==> config.mk <==
export PLATFORM = ihp-sg13g2
export DESIGN_NAME = sys_ctrl_tx_flat
export DESIGN_NICKNAME = d
export VERILOG_FILES = /design/src/rtl/sys_ctrl_tx_if.sv /design/src/rtl/sys_ctrl_tx.sv /design/src/flat_wrapper.sv
export SDC_FILE = /design/constraint.sdc
export NUM_CORES = 1
export LEC_CHECK = 0
export ABC_AREA = 0
export CAP_MARGIN = 25
export CORE_ASPECT_RATIO = 1.25
export CORE_MARGIN = 22
export CORE_UTILIZATION = 55
export CTS_CLUSTER_SIZE = 8
export DETAILED_ROUTE_END_ITERATION = 8
export DONT_BUFFER_PORTS = 1
export GPL_TIMING_DRIVEN = 0
export PLACE_DENSITY_LB_ADDON = 0.12
export RECOVER_POWER = 50
export SLEW_MARGIN = 30
export SYNTH_ARGS = -nofsm -noshare
export SYNTH_HDL_FRONTEND = slang
export SYNTH_SLANG_ARGS = --single-unit
==> constraint.sdc <==
create_clock -name clk -period 1 [get_ports clk]
set_input_delay 0.1 -clock clk [delete_from_list [all_inputs] [get_ports clk]]
set_output_delay 0.1 -clock clk [all_outputs]
set_load 0.05 [all_outputs]
==> src/rtl/sys_ctrl_tx_if.sv <==
// Bus between the system controller's TX side, its result sources and UART_TX.
// The slave modport is the controller's view; master is the surrounding environment.
interface sys_ctrl_tx_if #(
    parameter int DATA_WIDTH    = 8,
    parameter int ALU_OUT_WIDTH = 2 * DATA_WIDTH
);
    logic [DATA_WIDTH-1:0]    RdData;
    logic                     RdData_Valid;
    logic [ALU_OUT_WIDTH-1:0] ALU_OUT;
    logic                     OUT_Valid;
    logic                     Busy;
    logic [DATA_WIDTH-1:0]    TX_P_DATA;
    logic                     TX_D_VLD;
    logic                     OVF_ERR;

    modport master (
        output RdData, RdData_Valid, ALU_OUT, OUT_Valid, Busy,
        input  TX_P_DATA, TX_D_VLD, OVF_ERR
    );

    modport slave (
        input  RdData, RdData_Valid, ALU_OUT, OUT_Valid, Busy,
        output TX_P_DATA, TX_D_VLD, OVF_ERR
    );
endinterface

==> src/rtl/sys_ctrl_tx.sv <==
// Queues register-file reads and ALU results and feeds them to UART_TX one byte
// at a time; ALU results go out low byte then high byte, back to back.
module sys_ctrl_tx #(
    parameter int DATA_WIDTH    = 8,
    parameter int ALU_OUT_WIDTH = 2 * DATA_WIDTH
) (
    input  logic             clk,
    input  logic             reset,
    sys_ctrl_tx_if.slave     bus
);

    typedef enum logic [1:0] {
        IDLE,
        SEND,
        WAIT_ACK,
        WAIT_DONE
    } state_t;

    typedef enum logic [1:0] {
        SEL_RF,
        SEL_ALU_LO,
        SEL_ALU_HI
    } sel_t;

    state_t state;
    state_t next_state;
    sel_t   sel;
    sel_t   next_sel;

    logic                     rf_pend;
    logic                     alu_pend;
    logic [DATA_WIDTH-1:0]    rf_buf;
    logic [ALU_OUT_WIDTH-1:0] alu_buf;

    logic                     rf_clear;
    logic                     alu_clear;
    logic                     tx_vld_nxt;
    logic [DATA_WIDTH-1:0]    tx_data_nxt;

    // Outputs are registered off next_state so the strobe lands in the SEND cycle itself.
    always_ff @(posedge clk) begin
        if (!reset) begin
            state         <= IDLE;
            sel           <= SEL_RF;
            bus.TX_P_DATA <= '0;
            bus.TX_D_VLD  <= 1'b0;
        end else begin
            state         <= next_state;
            sel           <= next_sel;
            bus.TX_P_DATA <= tx_data_nxt;
            bus.TX_D_VLD  <= tx_vld_nxt;
        end
    end

    always_comb begin
        next_state = state;
        next_sel   = sel;
        case (state)
            IDLE: begin
                if (!bus.Busy) begin
                    if (rf_pend) begin
                        next_sel   = SEL_RF;
                        next_state = SEND;
                    end else if (alu_pend) begin
                        next_sel   = SEL_ALU_LO;
                        next_state = SEND;
                    end
                end
            end
            SEND: begin
                next_state = WAIT_ACK;
            end
            WAIT_ACK: begin
                if (bus.Busy) begin
                    next_state = WAIT_DONE;
                end
            end
            WAIT_DONE: begin
                if (!bus.Busy) begin
                    case (sel)
                        SEL_ALU_LO: begin
                            next_sel   = SEL_ALU_HI;
                            next_state = SEND;
                        end
                        default: begin
                            next_state = IDLE;
                        end
                    endcase
                end
            end
            default: begin
                next_state = IDLE;
            end
        endcase
    end

    always_comb begin
        rf_clear    = (state == WAIT_DONE) && !bus.Busy && (sel == SEL_RF);
        alu_clear   = (state == WAIT_DONE) && !bus.Busy && (sel == SEL_ALU_HI);
        tx_vld_nxt  = (next_state == SEND);
        tx_data_nxt = bus.TX_P_DATA;
        if (next_state == SEND) begin
            case (next_sel)
                SEL_RF:     tx_data_nxt = rf_buf;
                SEL_ALU_LO: tx_data_nxt = alu_buf[DATA_WIDTH-1:0];
                default:    tx_data_nxt = alu_buf[ALU_OUT_WIDTH-1 -: DATA_WIDTH];
            endcase
        end
    end

    // A slot being released on this edge counts as empty, so a same-edge strobe refills it.
    always_ff @(posedge clk) begin
        if (!reset) begin
            rf_pend     <= 1'b0;
            alu_pend    <= 1'b0;
            rf_buf      <= '0;
            alu_buf     <= '0;
            bus.OVF_ERR <= 1'b0;
        end else begin
            if (bus.RdData_Valid && (!rf_pend || rf_clear)) begin
                rf_buf  <= bus.RdData;
                rf_pend <= 1'b1;
            end else if (rf_clear) begin
                rf_pend <= 1'b0;
            end

            if (bus.OUT_Valid && (!alu_pend || alu_clear)) begin
                alu_buf  <= bus.ALU_OUT;
                alu_pend <= 1'b1;
            end else if (alu_clear) begin
                alu_pend <= 1'b0;
            end

            if ((bus.RdData_Valid && rf_pend && !rf_clear) ||
                (bus.OUT_Valid && alu_pend && !alu_clear)) begin
                bus.OVF_ERR <= 1'b1;
            end
        end
    end

endmodule

==> src/flat_wrapper.sv <==
// flat-port wrapper written by rule: the top's interface ports become plain ports
module sys_ctrl_tx_flat 
#(
    parameter int DATA_WIDTH    = 8,
    parameter int ALU_OUT_WIDTH = 2 * DATA_WIDTH
)
  (clk, reset, bus_RdData, bus_RdData_Valid, bus_ALU_OUT, bus_OUT_Valid, bus_Busy, bus_TX_P_DATA, bus_TX_D_VLD, bus_OVF_ERR);
  sys_ctrl_tx_if #(.DATA_WIDTH(DATA_WIDTH), .ALU_OUT_WIDTH(ALU_OUT_WIDTH)) bus_i ();
  input  logic clk;
  input  logic reset;
  input wire logic [$bits(bus_i.RdData)-1:0] bus_RdData;
  input wire logic [$bits(bus_i.RdData_Valid)-1:0] bus_RdData_Valid;
  input wire logic [$bits(bus_i.ALU_OUT)-1:0] bus_ALU_OUT;
  input wire logic [$bits(bus_i.OUT_Valid)-1:0] bus_OUT_Valid;
  input wire logic [$bits(bus_i.Busy)-1:0] bus_Busy;
  output wire logic [$bits(bus_i.TX_P_DATA)-1:0] bus_TX_P_DATA;
  output wire logic [$bits(bus_i.TX_D_VLD)-1:0] bus_TX_D_VLD;
  output wire logic [$bits(bus_i.OVF_ERR)-1:0] bus_OVF_ERR;
  assign bus_i.RdData = bus_RdData;
  assign bus_i.RdData_Valid = bus_RdData_Valid;
  assign bus_i.ALU_OUT = bus_ALU_OUT;
  assign bus_i.OUT_Valid = bus_OUT_Valid;
  assign bus_i.Busy = bus_Busy;
  assign bus_TX_P_DATA = bus_i.TX_P_DATA;
  assign bus_TX_D_VLD = bus_i.TX_D_VLD;
  assign bus_OVF_ERR = bus_i.OVF_ERR;
  sys_ctrl_tx #(.DATA_WIDTH(DATA_WIDTH), .ALU_OUT_WIDTH(ALU_OUT_WIDTH)) u_core (.clk(clk), .reset(reset), .bus(bus_i));
endmodule
=== After elaboration in Yosys (flattened, before gate mapping) ===
Cells that the tools add are included.

* Output and inout port bits: 10
* Flip-flop bits (word level): 40
* Bits of input ports: 29

* Muxes and demuxes: 18
* Reductions and logical operators: 22
* Equal/unequal tests: 7

{| class="wikitable"
|+ Operators by type and width
! cell !! count
|-
| 2-bit 2-to-1 mux || 10
|-
| 8-bit case mux with 2 select lines || 1
|-
| 1-bit logical AND || 9
|-
| 2-bit by 1-bit equality test with 1-bit output (second input constant) || 4
|-
| 2-bit case mux with 4 select lines || 1
|-
| 2-bit equality test (second input constant) || 3
|-
| 2-bit logical NOT || 3
|-
| 1-bit logical NOT || 5
|-
| 1-bit 2-to-1 mux || 5
|-
| 2-bit case mux with 2 select lines || 1
|-
| 2-bit nonzero test || 2
|-
| 1-bit logical OR || 3
|}

=== Longest topological paths before layout ===
* Word-level depth: 6
* Mapped depth: 7

=== Worst setup path before layout ===
Ideal clock, no wire load.

* Path kind: flip-flop to flip-flop
* From: register u_core.state[1]
* To: register u_core.bus.TX_P_DATA[0] (netlist name)
* Data arrival time: 0.960 ns
* Required time: 0.876 ns
* Setup slack: -0.084 ns
* Path buffers: 2
* Stages on the path, launching flop included: 8
* Setup time: 0.124 ns
* Path through: dfrbpq_1 and2_2 buf_8 a21oi_1 a221oi_1 buf_4 mux2_1 a21oi_1

* Longest elaborated chain between the ends: 5
* Elaborated cells between the ends (all ways): 15
* Classes of those cells: eq/ne: 5; mux: 8; reduce/logical: 2

{| class="wikitable"
|+ Ends and longest elaborated chain
! what !! line !! RTL
|-
| from (decl) || sys_ctrl_tx.sv:25 || <nowiki>state_t state;</nowiki>
|-
| from (signal assigned) || sys_ctrl_tx.sv:48 || <nowiki>state <= next_state;</nowiki>
|-
| 2-bit 2-to-1 mux || sys_ctrl_tx.sv:64 || <nowiki>end else if (alu_pend) begin</nowiki>
|-
| 2-bit 2-to-1 mux || sys_ctrl_tx.sv:61 || <nowiki>if (rf_pend) begin</nowiki>
|-
| 2-bit 2-to-1 mux || sys_ctrl_tx.sv:60 || <nowiki>if (!bus.Busy) begin</nowiki>
|-
| 2-bit case mux with 4 select lines || sys_ctrl_tx.sv:58 || <nowiki>case (state)</nowiki>
|-
| 2-bit by 1-bit equality test with 1-bit output || sys_ctrl_tx.sv:102 || <nowiki>if (next_state == SEND) begin</nowiki>
|}

Several ways; a longest one is shown, not always the timed one.
A chain may end at the register's enable or synchronous reset.

=== Worst setup path in the final report ===
* From: register u_core.state[1]
* To: register u_core.bus.TX_P_DATA[2] (netlist name)

* Longest elaborated chain between the ends: 5
* Elaborated cells between the ends (all ways): 15
* Classes of those cells: eq/ne: 5; mux: 8; reduce/logical: 2

{| class="wikitable"
|+ Ends and longest elaborated chain
! what !! line
|-
| 2-bit 2-to-1 mux || sys_ctrl_tx.sv:64
|-
| 2-bit 2-to-1 mux || sys_ctrl_tx.sv:61
|-
| 2-bit 2-to-1 mux || sys_ctrl_tx.sv:60
|-
| 2-bit case mux with 4 select lines || sys_ctrl_tx.sv:58
|-
| 2-bit by 1-bit equality test with 1-bit output || sys_ctrl_tx.sv:102
|}

Several ways; a longest one is shown, not always the timed one.

==> impl_results.md <==
- Crit path required time: 1.11 ns
- Fraction of final layout cells sized beyond drive strength 1: 16.5%
- Startpoint of the worst hold path: bus_RdData_Valid
- I/O Buffers: 0
- Metal2 Routed Length: 3920 um
- Wire length on Metal3: 2860 um
- Core Region: 6750 um^2
- Setup slack, reg-to-reg: -0.20 ns
- Fraction of Metal4 tracks used by global routing: 0.341%
- Synthesis-to-layout area growth: 21.9%
- Post-CTS clock slew at the launch and capture registers of the worst setup and hold paths: 0.04 ns
- Worst hold path type: in2reg
- Global router's overall resource usage: 6.40%
- Area share of xor/xnor cells in the synthesized design: 0%
- Wire length of the first global-routing pass: 11100 um
- Number of placement rows: 24
- Count of unique library cells instantiated by Yosys: 26
- Fin Clk Skew: 0.00615 ns
- Buffer and inverter count on the worst path: 4
- Number of global-route vias before repair: 1624
- Main synth FF type: sg13g2_dfrbpq_1
- Fin worst setup slack: -0.196 ns
- Power per cell area: 778 nW/um^2
- Number of endpoints with negative hold slack in the final report: 0
- Number of buffers on the longest clock path: 2
- DRC violation count after routing: 0
- Final Net Count: 309
- Clock tree from TritonCTS: done
- Clock Sink Count: 40
- Reg-to-reg critical path endpoint: u_core.bus.TX_P_DATA[2]
- Overflow after GRT: 0
- Vertical extent of the die: 137 um
- Top cell family by delay on the critical path: buffers and inverters
- Metal4 WL post-DR: 301 um
- Final worst path period share: 120%
- Post-Synthesis Mean Instance Area: 19.0 um^2
- Post-synthesis simple-gate area fraction: 11.9%
- WHS Endpoint: u_core.rf_pend
- Cell mode on critical path: sg13g2_buf_1
- Cell area after synthesis: 3840 um^2
- Setup repair after global routing missed its margin: true
- Clock buffer count from CTS: 9
- Delay of the slowest cell on the worst path: 0.21 ns
- Highest achievable clock rate: 836 MHz
- Total I/O pin count: 39
- Failing checks: setup timing
- Clock network latency to the later pin of the worst-skew pair: 0.23 ns
- Final critical delay including setup and external delays: 1.20 ns
- Grt Metal2 use: 17.3%
- Full die area: 16300 um^2
- Arrival time of the worst setup path: 1.31 ns
- Antenna-violating nets left: 0
- Maximum number of pins on one net before global-route repair: 9
- Number of antenna violations at the first check in global routing: 0
- Mux share of post-synthesis cell area: 15.1%
- Number of synthesized register bits: 40
- Violation count after the first detailed-routing iteration: 84
- Slew Limit Fails: 0
- Inserted Diodes: 0
- Metal3 track demand over resource: 8.98%
- Sequential area share after synthesis: 51.1%
- Worst-case headroom to the max-slew limit: 89.6%
- Most crowded layer after global routing: Metal2
- Commonest non-fill, non-tap cell in the layout: sg13g2_tiehi
- Synthesized-area fraction occupied by ao, oa, aoi and oai cells: 15.8%
- Startpoint of the lowest-slack register-to-register path: u_core.state[1]
- Tap cells: 0
- Least-Margin Pin Slew: 0.261 ns
- Slowest cell on crit path: sg13g2_dfrbpq_2
- Max-cap viol count: 0
- Setup TNS after final layout: -2.89 ns
- Main combinational cell family by area after synthesis: compound AO/OA/AOI/OAI gates
- Element type at the critical path start: register
- Vias after detailed routing: 1535
- Pre-antenna DRT Iters: 4
- Cells traversed along the worst timing path: and2_2 -> buf_1 -> buf_1 -> a21oi_2 -> buf_4 -> buf_2 -> o21ai_1 -> mux2_1 -> a21oi_1
- Final setup fails: 27
- Sum of routed wire length over all layers: 7080 um
- Number of levels the H-tree was split into: 3
- Final GP Congestion: 0.483
- Post-route total power: 3.64 mW
- Number of instances on the worst hold path: 2
- Number of max-fanout violations in the final report: 0
- Number of warnings issued by yosys: 1
- Startpoint-to-endpoint class of the critical path: reg2reg
- HPWL after DPL: 5530 um
- Type of destination of the critical path: register
- Critical path fanouts, max: 8
- Worst slack on hold paths: 0.0281 ns
- Outcome: finished with violations
- Routed length per instance: 24.8 um
- Static power due to leakage: 159 nW
- Cell count after synthesis: 202
- Most frequent cells in the layout: 40 x sg13g2_tiehi, 36 x sg13g2_dfrbpq_1, 32 x sg13g2_mux2_1
- Initial standard-cell utilization of the core: 56.8%
- Root buffer cell: sg13g2_buf_4
- Maximum vdd ir drop: 5.46 mV
- Via/cell ratio: 5.39
- Number of cell instances on the worst register-to-register path: 9
- Horizontal die dimension: 119 um
-- where the power goes --
group          internal (mW)  switching (mW)
Sequential              2.30           0.111
Clock                  0.408           0.359
Combinational          0.265           0.196
Total                   2.97           0.665
-- stage by stage --
| step | area [um^2] | cells | utilization, % | setup WS (ns) |
|---|---|---|---|---|
| CTS | 4570 | 277 | 67.7 | -0.192 |
| floorplan | 4130 | 241 | - | -0.0504 |
| detailed placement | 4230 | 254 | 62.6 | -0.378 |
| global placement | 4130 | 241 | 61.2 | -0.143 |
| global route | 4670 | 285 | 69.2 | -0.295 |
| finish | 4670 | 285 | 69.2 | -0.196 |
-- final cells by class --
cell class | count | area (um^2)
plain buffers | 14 | 167
tie cells | 40 | 290
clock buffers | 16 | 181
inverters | 6 | 32.7
fillers | 322 | 2080
repair buffers | 29 | 350
multi-input cells | 140 | 1690
flip-flops and latches | 40 | 1970
-- registers in the layout (all words and copies together) (netlist names) --
name                  flops
u_core.alu_buf           16
u_core.alu_pend           1
u_core.bus.OVF_ERR        1
u_core.bus.TX_D_VLD       1
u_core.bus.TX_P_DATA      8
u_core.rf_buf             8
u_core.rf_pend            1
u_core.sel                2
u_core.state              2
-- routing by layer --
| metal | vias to the layer above | part of all wire (%) |
|---|---|---|
| Metal1 | 854 | - |
| Metal3 | 39 | 40 |
| Metal5 | - | 0 |
| Metal4 | 0 | 4.3 |
| Metal2 | 642 | 55 |
-- cell families after synthesis --
logic type | after synthesis
simple gates | 48
flops | 40
buf+inv | 21
compound gates | 60
mux | 32
other cells | 1
-- synthesized netlist by cell type (4+ instances only) --
cell,number,share of area [%]
sg13g2_buf_1,6,1.1
sg13g2_o21ai_1,28,6.6
sg13g2_and2_1,28,6.6
sg13g2_nor2b_1,5,1.2
sg13g2_a21o_1,10,3.3
sg13g2_dfrbpq_1,40,51
sg13g2_mux2_1,32,15
sg13g2_buf_4,4,1.5
sg13g2_a21oi_1,17,4.0
sg13g2_nor2_1,4,0.76
sg13g2_inv_1,6,0.85
-- worst reg2reg max path, stage by stage (launching register included) --
cell and delay (ns):
sg13g2_dfrbpq_2 0.21, sg13g2_and2_2 0.15, sg13g2_buf_1 0.08, sg13g2_buf_1 0.08
sg13g2_a21oi_2 0.07, sg13g2_buf_4 0.09, sg13g2_buf_2 0.11, sg13g2_o21ai_1 0.11
sg13g2_mux2_1 0.13, sg13g2_a21oi_1 0.06
-- what timing repair did --
| action | CTS | global route |
|---|---|---|
| hold buffers | 0 | 1 |
| setup buffers | 8 | 7 |
| endpoints found under the setup margin | 36 | 37 |
| pin swaps | 2 | 5 |
| resized for setup | 23 | 6 |
| endpoints found under the hold margin | 0 | 1 |
-- how the worst max path moves through the flow --
stage,from,to,slack (ns),depth (start not counted)
6_report,u_core.state[1],u_core.bus.TX_P_DATA[2],-0.20,9
5_1_grt,u_core.state[1],u_core.bus.TX_P_DATA[5],-0.29,7
4_1_cts,u_core.state[1],u_core.bus.TX_P_DATA[5],-0.19,7
3_5_place_dp,u_core.state[1],u_core.bus.TX_P_DATA[3],-0.38,8
3_3_place_gp,u_core.state[1],u_core.bus.TX_P_DATA[5],-0.14,7
2_1_floorplan,u_core.state[1],u_core.bus.TX_P_DATA[0],-0.05,7
No activity file was read; power rests on OpenSTA's default activity.
